--- config.mk ---
export PLATFORM = asap7
export DESIGN_NAME = quad_encoder_array
export DESIGN_NICKNAME = d
export VERILOG_FILES = /design/src/rtl/quad_enc_pkg.sv /design/src/rtl/quad_encoder_array_channel.sv /design/src/rtl/quad_encoder_array.sv
export SDC_FILE = /design/constraint.sdc
export NUM_CORES = 1
export LEC_CHECK = 0
export ABC_AREA = 1
export ABC_CLOCK_PERIOD_IN_PS = 1070
export BUFFER_PORTS_ARGS = -buffer_cell BUFx2_ASAP7_75t_R
export CORE_ASPECT_RATIO = 0.6
export CORE_MARGIN = 2
export CORE_UTILIZATION = 57
export CORNER = WC
export CTS_CLUSTER_SIZE = 28
export DETAILED_ROUTE_END_ITERATION = 8
export GPL_TIMING_DRIVEN = 1
export MAX_ROUTING_LAYER = M5
export PLACE_DENSITY_LB_ADDON = 0.15
export SYNTH_ARGS = -nofsm -noshare
export SYNTH_HDL_FRONTEND = slang
export SYNTH_HIERARCHICAL = 1
export SYNTH_MINIMUM_KEEP_SIZE = 0
export SYNTH_SLANG_ARGS = --single-unit
--- constraint.sdc ---
# times in ps, capacitances in fF
create_clock -name clk -period 1070 [get_ports clk]
set_input_delay 267.5 -clock clk [delete_from_list [all_inputs] [get_ports clk]]
set_output_delay 267.5 -clock clk [all_outputs]
set_load 1 [all_outputs]
--- src/rtl/quad_enc_pkg.sv ---
// rtl/quad_enc_pkg.sv - shared constants and decode helper for the quadrature encoder array
//
// Purpose: register offsets, CTRL bit positions, step encodings and the Gray-code
//          transition decoder used by every encoder channel.
// Ports:   none (package).

package quad_enc_pkg;

  // Byte offsets inside a channel's 8-byte register window
  localparam logic [2:0] OFF_POS_L = 3'd0;
  localparam logic [2:0] OFF_POS_H = 3'd1;
  localparam logic [2:0] OFF_VEL_L = 3'd2;
  localparam logic [2:0] OFF_VEL_H = 3'd3;
  localparam logic [2:0] OFF_STAT  = 3'd4;
  localparam logic [2:0] OFF_CTRL  = 3'd5;

  // CTRL write bits
  localparam int CTRL_CLR_POS = 0;
  localparam int CTRL_CLR_ERR = 1;

  // Step encoding: a 2-bit two's complement value, so sign extension yields +1/0/-1
  localparam logic [1:0] STEP_NONE = 2'b00;
  localparam logic [1:0] STEP_FWD  = 2'b01;
  localparam logic [1:0] STEP_REV  = 2'b11;

  typedef struct packed {
    logic       illegal;
    logic [1:0] step;
  } dec_t;

  // Position of an {A,B} pair along the forward cycle 00->01->11->10
  function automatic logic [1:0] gray_pos(input logic [1:0] ab);
    logic [1:0] p;
    case (ab)
      2'b00:   p = 2'd0;
      2'b01:   p = 2'd1;
      2'b11:   p = 2'd2;
      default: p = 2'd3;
    endcase
    return p;
  endfunction

  // Modulo-4 distance between the two positions tells the transition type:
  // 1 = forward, 3 = reverse, 2 = both lines changed (illegal), 0 = idle.
  function automatic dec_t decode(input logic [1:0] prev_ab, input logic [1:0] cur_ab);
    dec_t       d;
    logic [1:0] diff;
    diff = gray_pos(cur_ab) - gray_pos(prev_ab);
    d.illegal = 1'b0;
    d.step    = STEP_NONE;
    case (diff)
      2'd1:    d.step    = STEP_FWD;
      2'd3:    d.step    = STEP_REV;
      2'd2:    d.illegal = 1'b1;
      default: d.step    = STEP_NONE;
    endcase
    return d;
  endfunction

endpackage

--- src/rtl/quad_encoder_array_channel.sv ---
// rtl/quad_encoder_array_channel.sv - one quadrature channel: sync, decode, position, velocity, error
//
// Purpose: decodes one A/B encoder pair into a signed wrapping position, a windowed saturating
//          velocity, a sticky illegal-transition flag and the last direction.
// Ports:
//   clk, rst          clock, synchronous active-high reset
//   a, b              asynchronous encoder phases
//   clr_pos, clr_err  one-cycle clear strobes from the register block
//   pos_ext, vel_ext  position / velocity sign-extended to 16 bits
//   err, dir          sticky illegal flag, direction of last step (1 = reverse)
//   sync_a, sync_b    synchronised phase levels

module quad_channel
  import quad_enc_pkg::*;
#(
  parameter int CNT_W       = 16,
  parameter int VEL_W       = 16,
  parameter int WIN_CYCLES  = 50000,
  parameter int SYNC_STAGES = 2
) (
  input  logic        clk,
  input  logic        rst,
  input  logic        a,
  input  logic        b,
  input  logic        clr_pos,
  input  logic        clr_err,
  output logic [15:0] pos_ext,
  output logic [15:0] vel_ext,
  output logic        err,
  output logic        dir,
  output logic        sync_a,
  output logic        sync_b
);

  localparam int WCNT_W = $clog2(WIN_CYCLES);
  // Two spare bits: one for the sign, one so a full window of steps cannot overflow
  localparam int ACC_W  = WCNT_W + 2;
  localparam logic [31:0] VMAX = (32'd1 << (VEL_W - 1)) - 32'd1;
  localparam logic [31:0] VMIN = ~VMAX;

  logic [SYNC_STAGES-1:0] sa_q;
  logic [SYNC_STAGES-1:0] sb_q;
  logic [1:0]             prev_ab;
  logic [1:0]             cur_ab;
  dec_t                   dec;
  logic [CNT_W-1:0]       pos;
  logic [CNT_W-1:0]       pos_step;
  logic [VEL_W-1:0]       vel;
  logic [VEL_W-1:0]       vel_sat;
  logic [WCNT_W-1:0]      wcnt;
  logic [ACC_W-1:0]       acc;
  logic [ACC_W-1:0]       acc_sum;
  logic [31:0]            sum32;
  logic                   win_end;

  assign cur_ab   = {sa_q[SYNC_STAGES-1], sb_q[SYNC_STAGES-1]};
  assign dec      = decode(prev_ab, cur_ab);
  assign pos_step = {{(CNT_W-2){dec.step[1]}}, dec.step};
  assign acc_sum  = acc + {{(ACC_W-2){dec.step[1]}}, dec.step};
  assign sum32    = {{(32-ACC_W){acc_sum[ACC_W-1]}}, acc_sum};
  assign win_end  = (wcnt == WCNT_W'(WIN_CYCLES - 1));

  assign sync_a = sa_q[SYNC_STAGES-1];
  assign sync_b = sb_q[SYNC_STAGES-1];

  // The closing window value already includes this cycle's step
  always_comb begin
    vel_sat = sum32[VEL_W-1:0];
    if ($signed(sum32) > $signed(VMAX)) begin
      vel_sat = VMAX[VEL_W-1:0];
    end else if ($signed(sum32) < $signed(VMIN)) begin
      vel_sat = VMIN[VEL_W-1:0];
    end
  end

  always_ff @(posedge clk) begin
    if (rst) begin
      sa_q    <= '0;
      sb_q    <= '0;
      prev_ab <= 2'b00;
      pos     <= '0;
      vel     <= '0;
      wcnt    <= '0;
      acc     <= '0;
      err     <= 1'b0;
      dir     <= 1'b0;
    end else begin
      sa_q    <= {sa_q[SYNC_STAGES-2:0], a};
      sb_q    <= {sb_q[SYNC_STAGES-2:0], b};
      prev_ab <= cur_ab;

      // A clear beats a coincident step; the step still reaches the velocity sum
      if (clr_pos) begin
        pos <= '0;
      end else begin
        pos <= pos + pos_step;
      end

      if (win_end) begin
        wcnt <= '0;
        acc  <= '0;
        vel  <= vel_sat;
      end else begin
        wcnt <= wcnt + 1'b1;
        acc  <= acc_sum;
      end

      // A new illegal transition outranks a coincident clear
      if (dec.illegal) begin
        err <= 1'b1;
      end else if (clr_err) begin
        err <= 1'b0;
      end

      if (dec.step != STEP_NONE) begin
        dir <= dec.step[1];
      end
    end
  end

  generate
    if (CNT_W < 16) begin : g_pos_sx
      assign pos_ext = {{(16-CNT_W){pos[CNT_W-1]}}, pos};
    end else begin : g_pos_full
      assign pos_ext = pos;
    end
    if (VEL_W < 16) begin : g_vel_sx
      assign vel_ext = {{(16-VEL_W){vel[VEL_W-1]}}, vel};
    end else begin : g_vel_full
      assign vel_ext = vel;
    end
  endgenerate

endmodule

--- src/rtl/quad_encoder_array.sv ---
// rtl/quad_encoder_array.sv - N-channel quadrature decoder with 8-bit peripheral bus registers
//
// Purpose: instantiates one quad_channel per encoder and maps them into an 8-byte-per-channel
//          register window; POS_L / VEL_L reads freeze the high byte so 16-bit values read
//          atomically as two bytes.
// Ports:
//   clk, rst              clock, synchronous active-high reset
//   addr, data_in         bus address / write data
//   cs, rd, wr            chip select, read strobe, write strobe
//   data_out              registered read data, 0 when not reading
//   A, B                  encoder phases, one bit per channel, asynchronous
//   irq                   OR of all sticky error flags, registered

module quad_encoder_array
  import quad_enc_pkg::*;
#(
  parameter int          N_CH        = 2,
  parameter int          CNT_W       = 16,
  parameter int          VEL_W       = 16,
  parameter int          WIN_CYCLES  = 50000,
  parameter int          SYNC_STAGES = 2,
  parameter logic [15:0] BASE_ADDR   = 16'h0000
) (
  input  logic            clk,
  input  logic            rst,
  input  logic [15:0]     addr,
  input  logic [7:0]      data_in,
  input  logic            cs,
  input  logic            rd,
  input  logic            wr,
  output logic [7:0]      data_out,
  input  logic [N_CH-1:0] A,
  input  logic [N_CH-1:0] B,
  output logic            irq
);

  localparam int WIN_BYTES = 8 * N_CH;

  logic [15:0]     pos_ext [N_CH];
  logic [15:0]     vel_ext [N_CH];
  logic [7:0]      shadow_p [N_CH];
  logic [7:0]      shadow_v [N_CH];
  logic [N_CH-1:0] err_v;
  logic [N_CH-1:0] dir_v;
  logic [N_CH-1:0] sa_v;
  logic [N_CH-1:0] sb_v;
  logic [N_CH-1:0] clr_pos_v;
  logic [N_CH-1:0] clr_err_v;

  logic [16:0] rel;
  logic        hit;
  logic [2:0]  sel_ch;
  logic [2:0]  sel_off;
  logic        rd_hit;
  logic        wr_ctrl;
  logic [7:0]  rd_data;
  logic        unused_data;

  // Bit 16 of the difference is the borrow, i.e. addr below the window
  assign rel     = {1'b0, addr} - {1'b0, BASE_ADDR};
  assign hit     = ~rel[16] && (rel < 17'(WIN_BYTES));
  assign sel_ch  = rel[5:3];
  assign sel_off = rel[2:0];

  assign rd_hit  = cs & rd & hit;
  // A combined read+write strobe is treated as a read only
  assign wr_ctrl = cs & wr & ~rd & hit & (sel_off == OFF_CTRL);

  assign unused_data = &{1'b0, data_in[7:2]};

  generate
    for (genvar c = 0; c < N_CH; c++) begin : g_ch
      assign clr_pos_v[c] = wr_ctrl & (sel_ch == 3'(c)) & data_in[CTRL_CLR_POS];
      assign clr_err_v[c] = wr_ctrl & (sel_ch == 3'(c)) & data_in[CTRL_CLR_ERR];

      quad_channel #(
        .CNT_W       (CNT_W),
        .VEL_W       (VEL_W),
        .WIN_CYCLES  (WIN_CYCLES),
        .SYNC_STAGES (SYNC_STAGES)
      ) u_ch (
        .clk     (clk),
        .rst     (rst),
        .a       (A[c]),
        .b       (B[c]),
        .clr_pos (clr_pos_v[c]),
        .clr_err (clr_err_v[c]),
        .pos_ext (pos_ext[c]),
        .vel_ext (vel_ext[c]),
        .err     (err_v[c]),
        .dir     (dir_v[c]),
        .sync_a  (sa_v[c]),
        .sync_b  (sb_v[c])
      );
    end
  endgenerate

  always_comb begin
    rd_data = 8'h00;
    for (int c = 0; c < N_CH; c++) begin
      if (sel_ch == 3'(c)) begin
        case (sel_off)
          OFF_POS_L: rd_data = pos_ext[c][7:0];
          OFF_POS_H: rd_data = shadow_p[c];
          OFF_VEL_L: rd_data = vel_ext[c][7:0];
          OFF_VEL_H: rd_data = shadow_v[c];
          OFF_STAT:  rd_data = {4'b0000, err_v[c], dir_v[c], sa_v[c], sb_v[c]};
          default:   rd_data = 8'h00;
        endcase
      end
    end
  end

  always_ff @(posedge clk) begin
    if (rst) begin
      data_out <= 8'h00;
      irq      <= 1'b0;
      for (int c = 0; c < N_CH; c++) begin
        shadow_p[c] <= 8'h00;
        shadow_v[c] <= 8'h00;
      end
    end else begin
      data_out <= rd_hit ? rd_data : 8'h00;
      irq      <= |err_v;
      // Low-byte reads freeze the matching high byte for the follow-up read
      for (int c = 0; c < N_CH; c++) begin
        if (rd_hit && (sel_ch == 3'(c)) && (sel_off == OFF_POS_L)) begin
          shadow_p[c] <= pos_ext[c][15:8];
        end
        if (rd_hit && (sel_ch == 3'(c)) && (sel_off == OFF_VEL_L)) begin
          shadow_v[c] <= vel_ext[c][15:8];
        end
      end
    end
  end

endmodule

# Yosys cells after proc, flatten, opt, wreduce, memory -nomap -nowiden
# Memories as Yosys holds them, arrays and structs flattened.
# Index checks and enable logic that the tools add are counted.
# op_classes
add_sub_neg	8
n_lt_le_gt_ge	5
n_eq_ne	22
muxes	38
n_bitwise	18
n_reduce_logical	22
# ops
op	count
$pmux 8 s5	2
$mux 16	4
$mux 8	6
$add 18x18->18	2
$gt 18x16->1 const B	2
$lt 18x16->1 const B	2
$add 16x1->16 const B	2
$add 16x16->16	2
$eq 16x16->1 const B	2
$pmux 2 s3	4
$mux 1	20
$eq 2x2->1 const B	8
$lt 16x5->1 const B	1
$and 1x1->1	12
$eq 2x1->1 const B	6
$reduce_or 2->1	6
$logic_not 2->1	4
$pmux 2 s2	2
$reduce_bool 2->1	4
$eq 3x1->1 const B	2
$eq 3x2->1 const B	2
$eq 3x3->1 const B	2
$logic_and 1x1->1	6
$logic_not 3->1	2
other kinds (3)	8
# word_totals
regBits	157
ram_bits	32
inputBits	33
output_inout_bits	9
wordCells	135
mem_count	2
# memory_table
memory	words	width	read_ports	rd_ports_with_merged_regs	write_ports	line	rtl
shadow_p	2	8	2	0	2	quad_encoder_array.sv:41	logic [7:0] shadow_p [N_CH];
shadow_v	2	8	2	0	2	quad_encoder_array.sv:42	logic [7:0] shadow_v [N_CH];

# Depth between registers and ports, before layout
# Gate-level depths: netlist (run 1).
# logic_depth
ltp_word	9
mapped_depth	21
depth_no_buf	16

# Hierarchy
# Netlist (run 1), hierarchy kept.
# by_module_without_submodules
mod	instances	cells_per_inst	area_each_um2	seq_area_each_um2
quad_channel	2	588	70.480	21.578
quad_encoder_array	1	316	37.777	11.956

# Worst setup path after synthesis (run 1)
# Ideal clock, no wire load.
# synth_path
path_kind	register to register
startpoint	reg g_ch[0].u_ch.prev_ab[1]
endpoint	reg g_ch[0].u_ch.vel[12]
setup_time_ps	30.0
t_arrival_ps	813.4
required_ps	1040.0
slack_ps	226.6
path_stages_with_launch	21
path_buffers	5
period_less_slack_ps	843.4
cell_sequence	DFFHQNx1 -> BUFx6f -> XOR2x1 -> XOR2x2 -> INVx2 -> AOI21x1 -> BUFx3 -> BUFx3 -> BUFx3 -> FAx1 -> INVx1 -> NAND3x1 -> NOR3x1 -> OAI21x1 -> AOI21x1 -> OAI21x1 -> INVx1 -> OAI21x1 -> AOI21x1 -> BUFx6f -> AOI21x1
# synth_lines
element	line	rtl
from (decl)	quad_encoder_array_channel.sv:43	logic [1:0] prev_ab;
from (signal assigned)	quad_encoder_array_channel.sv:90	prev_ab <= cur_ab;
to (signal assigned)	quad_encoder_array_channel.sv:102	vel <= vel_sat;
to (decl)	quad_encoder_array_channel.sv:48	logic [VEL_W-1:0] vel;

# Worst setup path in the final report (run 1)
# layout_path
startpoint	reg g_ch[1].u_ch.prev_ab[1]
endpoint	reg g_ch[1].u_ch.vel[7]
# layout_via
elab_chain_cells	9
elab_cells_between_ends	13
cone_classes	add/sub: 2; order compare: 2; eq/ne: 4; mux: 4; reduce/logical: 1
# layout_rtl
element	line	rtl
from (decl)	quad_encoder_array_channel.sv:43	
from (signal assigned)	quad_encoder_array_channel.sv:90	
$eq 2x2->1 (tied with other cells)	quad_enc_pkg.sv:34	case (ab)
$pmux 2 s3 (*)	quad_enc_pkg.sv:34	
$sub 2x2->2 (*)	quad_enc_pkg.sv:48	diff = gray_pos(cur_ab) - gray_pos(prev_ab);
$eq 2x2->1 / $eq 2x1->1 (equally long branches)	quad_enc_pkg.sv:51	case (diff)
$pmux 2 s2 (*)	quad_enc_pkg.sv:51	
$add 18x18->18 (*)	quad_encoder_array_channel.sv:59	assign acc_sum = acc + {{(ACC_W-2){dec.step[1]}}, dec.step};
$lt 18x16->1	quad_encoder_array_channel.sv:71	end else if ($signed(sum32) < $signed(VMIN)) begin
$mux 16	quad_encoder_array_channel.sv:71	
$mux 16 (*)	quad_encoder_array_channel.sv:69	if ($signed(sum32) > $signed(VMAX)) begin
to (signal assigned)	quad_encoder_array_channel.sv:102	
to (decl)	quad_encoder_array_channel.sv:48	
# Mark *: on every way between the ends. The rest lies on a longest branch, timed or not.
# A chain may end at the register's enable or synchronous reset.

==> flow_metrics.env, run 1 <==
export IMPL_synth_largest_area_cell="DFFHQNx1"
export IMPL_arrival_ps=1014
export IMPL_hold_viol=0
export IMPL_max_clock_freq_mhz=1080
export IMPL_ant_nets=0
export IMPL_wirelength_um=3230
export IMPL_r2r_start="g_ch[1].u_ch/prev_ab[1]"
export IMPL_synthTopCellsByArea="DFFHQNx1 (31%), XOR2x2 (8.8%), OAI21x1 (8.2%)"
export IMPL_criticalPathCategory="reg2reg"
export IMPL_insertion_delay_ps=120
export IMPL_fillers=1637
export IMPL_cts_tree="done"
export IMPL_grt_first_pass_wirelength_um=5190
export IMPL_multi_input_area_sq_um=106
export IMPL_rsz0062_at_grt="false"
export IMPL_synth_top_area_share_pct=30.8
export IMPL_rows=50
export IMPL_max_vdd_ir_drop_uv=1010
export IMPL_gr_usage_all_layers_pct=10.7
export IMPL_dieHeight_um=17.7
export IMPL_drc=0
export IMPL_synth_seq_cells=189
export IMPL_ys_seq_area_share_pct=30.8
export IMPL_outcome="finished, final reports clean"
export IMPL_dieArea_sq_um=476
export IMPL_fin_skew_ps=15.6
export IMPL_syn_inst=1492
export IMPL_yosys_warnings=34
export IMPL_ys_flop_type="DFFHQNx1"
export IMPL_drv_slew=0
export IMPL_gp_congestion=0.638
export IMPL_totalNegativeSetupSlack_ps=0
export IMPL_routedWlPerCell_um=1.99
export IMPL_crit_family="buffers and inverters"
export IMPL_start_kind="flop"
export IMPL_cp_common_cell="AOI21x1"
export IMPL_cts_root_buf="BUFx8"
export IMPL_vias=11530
export IMPL_drive_above_1_share_pct=21.0
export IMPL_grt_max_degree=35
export IMPL_fin_nets=1547
export IMPL_cts_inserted_buffers=17
export IMPL_core_area_sq_um=308
export IMPL_diodes=0
export IMPL_required_ps=1154
export IMPL_final_cell_mix="INVx1 (267), DFFHQNx1 (189), NAND2x1 (158), OAI21x1 (126), AOI21x1 (108)"
export IMPL_initial_core_util_pct=58.1
export IMPL_clock_tree_buffer_depth=2
export IMPL_cts_max_level=4
export IMPL_worst_pin_slew_ps=274
export IMPL_yosys_cell_types_count=37
export IMPL_overflow=0
export IMPL_fp_dieW_um=26.9
export IMPL_post_cts_resized=0
export IMPL_end_kind="flop"
export IMPL_boundaryPins=42
export IMPL_postCtsHoldBufs=0
export IMPL_area_delta_synth_final_pct=4.83
export IMPL_regArea_sq_um=55.1
export IMPL_vias_per_cell=7.11
export IMPL_grt_pass1_vias=10417
export IMPL_power_leakage_nw=2370
export IMPL_period_share_pct=86.9
export IMPL_synth_area_sq_um=179
export IMPL_finalWorstSetupSlack_ps=140
export IMPL_postCtsSetupBuffers=0
export IMPL_finalSetupViolCount=0
export IMPL_maxSlewHeadroom_pct=14.5
export IMPL_drtIter0Drc=241
export IMPL_clk_pin_slew_ps=20
export IMPL_slowest_stage="DFFHQNx1"
export IMPL_syn_num_nets=1529
export IMPL_preCtsSetupSlack_ps=150
export IMPL_maxCapViolCount=0
export IMPL_max_stage_delay_ps=128
export IMPL_period_minus_slack_ps=930
export IMPL_hold_start="g_ch[0].u_ch/sa_q[0]"
export IMPL_drtPass1Iterations=4
export IMPL_dp_hpwl_um=2560
export IMPL_cp_max_fo=15
export IMPL_clock_sinks=189
export IMPL_syn_area_per_cell_sq_um=0.120
export IMPL_hold_path_class="reg2reg"
export IMPL_p_per_area_mw_per_mm2=2330
export IMPL_io_buffers=35
export IMPL_mostFrequentLayoutCell="INVx1"
export IMPL_crit_start="g_ch[1].u_ch/prev_ab[1]"
export IMPL_synthArstFlopShare_pct=0
export IMPL_crit_chain="XOR2x1 -> XOR2x2 -> INVx2 -> AOI21x1 -> BUFx2 -> XOR2x2 -> NOR2x1 -> AO21x1 -> AOI21x1 -> OAI21x1 -> XNOR2x1 -> INVx3 -> AOI21x1 -> BUFx2 -> AOI21x1"
export IMPL_path_buf_inv=4
==> layer usage <==
metal,routed length [um],vias to the layer above,global-route usage [%]
M1,-,4760,-
M2,1560,6242,22.9
M3,1300,494,13.5
M4,301,34,2.33
M5,56,0,1.72
M6,0,0,-
M7,0,-,-
==> power by group <==
part / switching [mW] / internal (mW) / total (mW) / leakage, nW
registers: 0.00663 / 0.177 / 0.184 / 486
logic: 0.0480 / 0.0364 / 0.0861 / 1730
clock network: 0.0686 / 0.0981 / 0.167 / 147
total: 0.123 / 0.312 / 0.437 / 2370
==> per-stage QoR <==
stage / instances / hold slack, ps / utilization (%) / cell area [sq um] / total power, mW
floorplan: 1492 / 71.7 / - / 179 / 0.267
global placement: 1591 / 72.0 / 58.6 / 180 / 0.275
detailed placement: 1591 / 72.1 / 58.6 / 180 / 0.275
CTS: 1621 / 72.1 / 60.9 / 187 / 0.439
global route: 1621 / 74.9 / 60.9 / 187 / 0.449
finish: 1621 / 71.8 / 60.9 / 187 / 0.437
==> cell families after synthesis <==
kind of cell / after synthesis / share of synthesized area (%)
fa+ha+maj: 4 / 0.457
buf+inv: 329 / 9.80
flops: 189 / 30.8
simple gates: 439 / 22.7
compound gates: 419 / 26.1
xor+xnor: 112 / 10.1
==> worst paths after layout <==
check	to	slack, ps	cells after the start
worst min register to register	g_ch[0].u_ch/sa_q[1]	72	1
worst min-delay path	g_ch[0].u_ch/sa_q[1]	72	1
worst max-delay path	g_ch[1].u_ch/vel_ext[7]	140	15
worst max register to register	g_ch[1].u_ch/vel_ext[7]	140	15
==> cells in the mapped netlist, types with 6 or more instances <==
cell type,count
INVx1,267
DFFHQNx1,189
NAND2x1,158
OAI21x1,126
AOI21x1,108
NOR2x1,103
AO21x1,102
XOR2x2,98
AND2x2,67
AND3x1,59
OA21x2,41
BUFx2,28
NAND3x1,19
AO22x1,17
OR3x1,12
AO32x1,9
BUFx6f,9
AOI22x1,8
BUFx3,8
XNOR2x2,8
INVx2,7
AO31x2,6
BUFx4f,6
NOR3x1,6
==> flip-flops by register name, indices dropped and copies added, names as in the netlist <==
register	cells
g_ch.u_ch/wcnt	32
g_ch.u_ch/prev_ab	4
g_ch.u_ch/pos_ext	32
g_ch.u_ch/dir	2
shadow_v	16
g_ch.u_ch/acc	36
irq	1
g_ch.u_ch/err	2
shadow_p	16
data_out	8
g_ch.u_ch/sb_q	4
g_ch.u_ch/sa_q	4
g_ch.u_ch/vel_ext	32
==> final cells by class <==
type | count | share of cell area, %
Multi-Input combinational cell | 974 | 56.6
Sequential cell | 189 | 29.4
Inverter | 276 | 6.53
Clock buffer | 20 | 3.19
Timing Repair Buffer | 52 | 2.05
Tap cell | 100 | 1.56
Clock inverter | 10 | 0.630
==> worst register-to-register path: stages, from the launching register on <==
cell and delay [ps]:
DFFHQNx1 128, XOR2x1 64, XOR2x2 76, INVx2 28, AOI21x1 88, BUFx2 85, XOR2x2 53, NOR2x1 30
AO21x1 44, AOI21x1 24, OAI21x1 23, XNOR2x1 52, INVx3 61, AOI21x1 30, BUFx2 76, AOI21x1 33
Note: power is estimated with default switching activity, not from simulation.
==> inputs of run 2 (changes only) <==
- PLACE_DENSITY: not set -> 0.76
- PLACE_DENSITY_LB_ADDON: 0.15 -> not set
- RECOVER_POWER: not set -> 50
==> run 2 against run 1 <==
  * Final area up 0.21%
  * Power up 2.0%
  * Register-to-register slack worse by 20 ps
  * Utilization up 0.13 points
  * First-iteration DRC count down 5.8%
  * Hold slack worse by 0.20 ps
  * Clock power up 5%
  * Routed wire length down 0.87%
  * Sequential share of layout area down 0.062 points
  * Critical endpoint is now g_ch[0].u_ch/vel_ext[10]
  * Largest cell class unchanged
==> flow_metrics.env, run 2 (synthesized netlist as in run 1, its figures left out) <==
export IMPL_outcome="finished, final reports clean"
export IMPL_fillers=1631
export IMPL_cts_inserted_buffers=17
export IMPL_mostFrequentLayoutCell="INVx1"
export IMPL_rsz0062_at_grt="false"
export IMPL_power_leakage_nw=2370
export IMPL_cp_common_cell="AOI21x1"
export IMPL_diodes=0
export IMPL_start_kind="flop"
export IMPL_multi_input_area_sq_um=106
export IMPL_clk_pin_slew_ps=20
export IMPL_worst_pin_slew_ps=277
export IMPL_overflow=0
export IMPL_hold_viol=0
export IMPL_largest_register_ffs=36
export IMPL_drtIter0Drc=227
export IMPL_grt_max_degree=29
export IMPL_wl_m2_um=1480
export IMPL_cts_tree="done"
export IMPL_finalSetupViolCount=0
export IMPL_core_area_sq_um=308
export IMPL_criticalPathCategory="reg2reg"
export IMPL_cell_internal_pwr_uw=319
export IMPL_post_cts_resized=0
export IMPL_boundaryPins=42
export IMPL_area_delta_synth_final_pct=5.05
export IMPL_fp_dieW_um=26.9
export IMPL_stdcell_area_sq_um=188
export IMPL_p_sw_share_pct=27.8
export IMPL_dieHeight_um=17.7
export IMPL_clkPwrFrac_pct=39.3
export IMPL_grt_pass1_vias=10403
export IMPL_maxCapViolCount=0
export IMPL_max_vdd_ir_drop_uv=1140
export IMPL_wl_m4_um=349
export IMPL_drtPass1Iterations=5
export IMPL_vias_per_cell=7.18
export IMPL_wirelength_um=3200
export IMPL_final_cell_mix="INVx1 (268), DFFHQNx1 (189), NAND2x1 (158), OAI21x1 (126), AOI21x1 (108)"
export IMPL_gp_congestion=0.643
export IMPL_drive_above_1_share_pct=21.0
export IMPL_dieArea_sq_um=476
export IMPL_postCtsHoldBufs=0
export IMPL_hold_path_class="reg2reg"
export IMPL_regArea_sq_um=55.1
export IMPL_max_stage_delay_ps=128
export IMPL_vias=11654
export IMPL_top_register="g_ch.u_ch/acc"
export IMPL_period_minus_slack_ps=950
export IMPL_period_share_pct=88.8
export IMPL_insertion_delay_ps=118
export IMPL_max_clock_freq_mhz=1050
export IMPL_p_per_area_mw_per_mm2=2380
export IMPL_rows=50
export IMPL_clock_tree_buffer_depth=2
export IMPL_routedWlPerCell_um=1.97
export IMPL_power_frac_comb_pct=19.3
export IMPL_drv_slew=0
export IMPL_fin_skew_ps=11.6
export IMPL_cts_max_level=4
export IMPL_cts_root_buf="BUFx8"
export IMPL_maxUsedRoutingLayer="M5"
export IMPL_arrival_ps=1049
export IMPL_power_total_uw=446
export IMPL_dp_hpwl_um=2490
export IMPL_initial_core_util_pct=58.1
export IMPL_fin_nets=1547
export IMPL_place_area_sq_um=180
export IMPL_required_ps=1169
export IMPL_end_kind="flop"
export IMPL_wl_m3_um=1320
export IMPL_cp_max_fo=15
export IMPL_pwr_share_seq_pct=41.3
export IMPL_crit_chain="XOR2x1 -> XOR2x2 -> INVx2 -> AOI21x1 -> BUFx2 -> XOR2x2 -> INVx1 -> AO31x2 -> AOI21x1 -> OAI21x1 -> XNOR2x1 -> INVx3 -> AOI21x1 -> BUFx2 -> AOI21x1"
export IMPL_power_net_switching_uw=124
export IMPL_totalNegativeSetupSlack_ps=0
export IMPL_postCtsSetupBuffers=0
export IMPL_io_buffers=35
export IMPL_ant_nets=0
export IMPL_maxSlewHeadroom_pct=13.5
export IMPL_grt_first_pass_wirelength_um=5140
export IMPL_clock_sinks=189
export IMPL_drc=0
export IMPL_slowest_stage="DFFHQNx1"
export IMPL_gr_usage_all_layers_pct=10.6
-- run 2: final timing paths --
kind	start	end	slack [ps]	cells after the start
max	g_ch[0].u_ch/prev_ab[1]	g_ch[0].u_ch/vel_ext[10]	120	15
min	g_ch[0].u_ch/sb_q[0]	g_ch[0].u_ch/sb_q[1]	72	1
max reg2reg	g_ch[0].u_ch/prev_ab[1]	g_ch[0].u_ch/vel_ext[10]	120	15
min reg2reg	g_ch[0].u_ch/sb_q[0]	g_ch[0].u_ch/sb_q[1]	72	1
-- run 2: cell type report --
cell class              count  share of cell area, %
well taps                 100                   1.55
repair buffers             52                   2.04
clock buffers              21                   3.44
inverters                 276                   6.51
clock inverters            10                  0.590
flip-flops and latches    189                   29.4
multi-input cells         974                   56.5
-- run 2: worst max-delay path, delay by kind of cell (launching register included) --
family	cells	cell delay [ps]
AO/OA/AOI/OAI	6	245
flip-flops	1	128
XOR/XNOR	4	252
buffers and inverters	5	294
-- run 2: power groups by stage --
stage                     clock network [mW]  registers, mW  logic [mW]
after floorplan                            0          0.188      0.0786
after global placement                     0          0.189      0.0853
after detailed placement                   0          0.189      0.0861
after CTS                              0.177          0.184      0.0865
after global routing                   0.183          0.185      0.0906
final                                  0.176          0.184      0.0862
-- run 2: stage by stage --
| stage | hold slack (ps) | std cells | utilization (%) | setup WS, ps |
|---|---|---|---|---|
| global placement | 72.1 | 1591 | 58.6 | 161 |
| detailed placement | 72.0 | 1591 | 58.6 | 146 |
| finish | 71.6 | 1622 | 61.0 | 120 |
| global route | 74.1 | 1622 | 61.0 | 82.6 |
| CTS | 72.1 | 1622 | 61.0 | 130 |
| floorplan | 71.7 | 1492 | - | 227 |
-- run 2: layer usage --
layer  vias to the layer above  track usage (%)
M3                         548             13.6
M4                          45             2.33
M2                        6303             22.5
M6                           0                -
M1                        4758                -
M5                           0             1.62
M7                           -                -
==> inputs of run 3 (changes only) <==
- CORE_UTILIZATION: 57 -> 30
- PLACE_DENSITY: 0.76 -> not set
==> run 3 against run 2 <==
  * Power increased by 0.13%
  * Worst setup slack improved by 6.6 ps
  * Global-route usage shrank 3.9 points
  * Largest cell class unchanged
  * Clock skew is 1.5 ps lower
  * Routed wire length is 8.9% higher
  * Utilization down 29 points
  * Final area is 1.3% higher
  * Critical endpoint is now g_ch[1].u_ch/vel_ext[7]
  * Via count fell by 0.65%
  * Fmax is 0.70% higher
==> flow_metrics.env, run 3 (synthesized netlist as in run 1, its figures left out) <==
export IMPL_postCtsHoldBufs=0
export IMPL_pwr_share_seq_pct=41.2
export IMPL_ant_nets=0
export IMPL_drtPass1Iterations=4
export IMPL_rsz0062_at_grt="false"
export IMPL_cell_internal_pwr_uw=316
export IMPL_diodes=0
export IMPL_grt_first_pass_wirelength_um=5430
export IMPL_grt_pass1_vias=10447
export IMPL_hold_viol=0
export IMPL_required_ps=1159
export IMPL_p_per_area_mw_per_mm2=2350
export IMPL_fp_dieW_um=35.5
export IMPL_cts_max_level=4
export IMPL_postCtsSetupBuffers=0
export IMPL_boundaryPins=42
export IMPL_wirelength_um=3480
export IMPL_outcome="finished, final reports clean"
export IMPL_hold_path_class="reg2reg"
export IMPL_mostFrequentLayoutCell="INVx1"
export IMPL_cp_max_fo=13
export IMPL_reg2reg_slack_ps=127
export IMPL_cts_tree="done"
export IMPL_gp_congestion=0.643
export IMPL_max_vdd_ir_drop_uv=1040
export IMPL_period_minus_slack_ps=943
export IMPL_criticalPathCategory="reg2reg"
export IMPL_regArea_sq_um=55.1
export IMPL_whs_path_depth=1
export IMPL_preCtsSetupSlack_ps=146
export IMPL_clk_pin_slew_ps=21
export IMPL_drv_slew=0
export IMPL_dieHeight_um=22.9
export IMPL_top_register="g_ch.u_ch/acc"
export IMPL_vias_per_cell=6.84
export IMPL_routedWlPerCell_um=2.06
export IMPL_post_cts_resized=0
export IMPL_insertion_delay_ps=118
export IMPL_finalSetupViolCount=0
export IMPL_clkPwrFrac_pct=39.5
export IMPL_place_area_sq_um=182
export IMPL_maxSlewHeadroom_pct=12.6
export IMPL_totalNegativeSetupSlack_ps=0
export IMPL_initial_core_util_pct=30.5
export IMPL_rows=69
export IMPL_gr_usage_all_layers_pct=6.70
export IMPL_stdcell_area_sq_um=190
export IMPL_clock_tree_buffer_depth=2
export IMPL_dp_hpwl_um=2780
export IMPL_worst_pin_slew_ps=280
export IMPL_end_kind="flop"
export IMPL_largest_register_ffs=36
export IMPL_max_clock_freq_mhz=1060
export IMPL_hold_start="g_ch[1].u_ch/sa_q[0]"
export IMPL_power_frac_comb_pct=19.3
export IMPL_power_leakage_nw=2380
export IMPL_multi_input_area_sq_um=106
export IMPL_finalWorstSetupSlack_ps=127
export IMPL_grt_max_degree=43
export IMPL_p_sw_share_pct=28.8
export IMPL_dieArea_sq_um=813
export IMPL_hold_end="g_ch[1].u_ch/sa_q[1]"
export IMPL_clock_sinks=189
export IMPL_fin_skew_ps=10.1
export IMPL_drive_above_1_share_pct=20.8
export IMPL_start_kind="flop"
export IMPL_power_net_switching_uw=129
export IMPL_finalHoldWorstSlack_ps=71.9
export IMPL_maxCapViolCount=0
export IMPL_core_area_sq_um=586
export IMPL_r2r_start="g_ch[1].u_ch/prev_ab[1]"
export IMPL_arrival_ps=1032
export IMPL_vias=11578
export IMPL_fin_nets=1545
export IMPL_cts_root_buf="BUFx8"
export IMPL_r2r_cells=15
export IMPL_cts_inserted_buffers=17
export IMPL_r2r_end="g_ch[1].u_ch/vel_ext[7]"
export IMPL_fillers=2642
export IMPL_final_cell_mix="INVx1 (269), DFFHQNx1 (189), NAND2x1 (158), OAI21x1 (126), AOI21x1 (108)"
export IMPL_io_buffers=35
export IMPL_overflow=0
export IMPL_drtIter0Drc=200
export IMPL_drc=0
export IMPL_period_share_pct=88.2
export IMPL_area_delta_synth_final_pct=6.40
-- run 3: cell types whose count changed in the layout (fill, tap and decap cells not counted), sizes merged --
| cell | change |
|---|---|
| INV | -2 |
| BUF | -2 |
| CKINVDC | +2 |
-- run 3: worst max-delay path: stages (launching register included) --
cell      delay [ps]
DFFHQNx1         129
XOR2x1            65
XOR2x2            75
INVx1             38
AOI21x1          111
BUFx6f            66
XOR2x2            49
NOR2x1            34
NAND2x1           36
NOR2x1            29
OAI21x1           20
AO21x1            42
NAND2x2           28
AOI21x1          104
OAI21x1           51
AOI21x1           25
-- run 3: power groups by stage --
stage                     Clock, mW  Combinational, mW  Sequential (mW)
after floorplan                   0             0.0786            0.188
after global placement            0             0.0856            0.189
after detailed placement          0             0.0862            0.189
after CTS                     0.178             0.0865            0.184
after global routing          0.183             0.0906            0.185
final                         0.176             0.0863            0.184
-- run 3: cell type report --
| type | instances | share of cell area [%] |
|---|---|---|
| sequential | 189 | 29.0 |
| timing repair buffer | 50 | 1.99 |
| multi-input combinational | 974 | 55.8 |
| clock inverter | 10 | 0.912 |
| inverter | 276 | 6.42 |
| clock buffer | 21 | 3.25 |
| tap | 173 | 2.65 |
-- run 3: metal layers --
metal | part of all wire, % | track usage [%] | wire length, um
M3 | 37 | 7.76 | 1290
M7 | 0 | - | 0
M2 | 52 | 14.8 | 1810
M4 | 9.3 | 2.05 | 325
M6 | 0 | - | 0
M5 | 1.4 | 0.836 | 47
-- run 3: per-stage QoR --
stage / instances / power, mW / util (%)
detailed placement: 1662 / 0.276 / 31.1
CTS: 1693 / 0.449 / 32.5
global placement: 1662 / 0.275 / 31.1
global route: 1693 / 0.458 / 32.5
floorplan: 1492 / 0.267 / -
finish: 1693 / 0.447 / 32.5
-- run 3: how the worst max path moves through the flow --
stage                                  from                  endpoint  slack [ps]  cells after the start
detailed placement  g_ch[1].u_ch/prev_ab[1]   g_ch[1].u_ch/vel_ext[7]         146                     15
global placement    g_ch[1].u_ch/prev_ab[1]   g_ch[1].u_ch/vel_ext[7]         153                     15
finish              g_ch[1].u_ch/prev_ab[1]   g_ch[1].u_ch/vel_ext[7]         127                     15
CTS                 g_ch[1].u_ch/prev_ab[1]   g_ch[1].u_ch/vel_ext[7]         135                     15
global route        g_ch[1].u_ch/prev_ab[1]   g_ch[1].u_ch/vel_ext[7]          87                     15
floorplan           g_ch[0].u_ch/prev_ab[1]  g_ch[0].u_ch/vel_ext[12]         227                     20
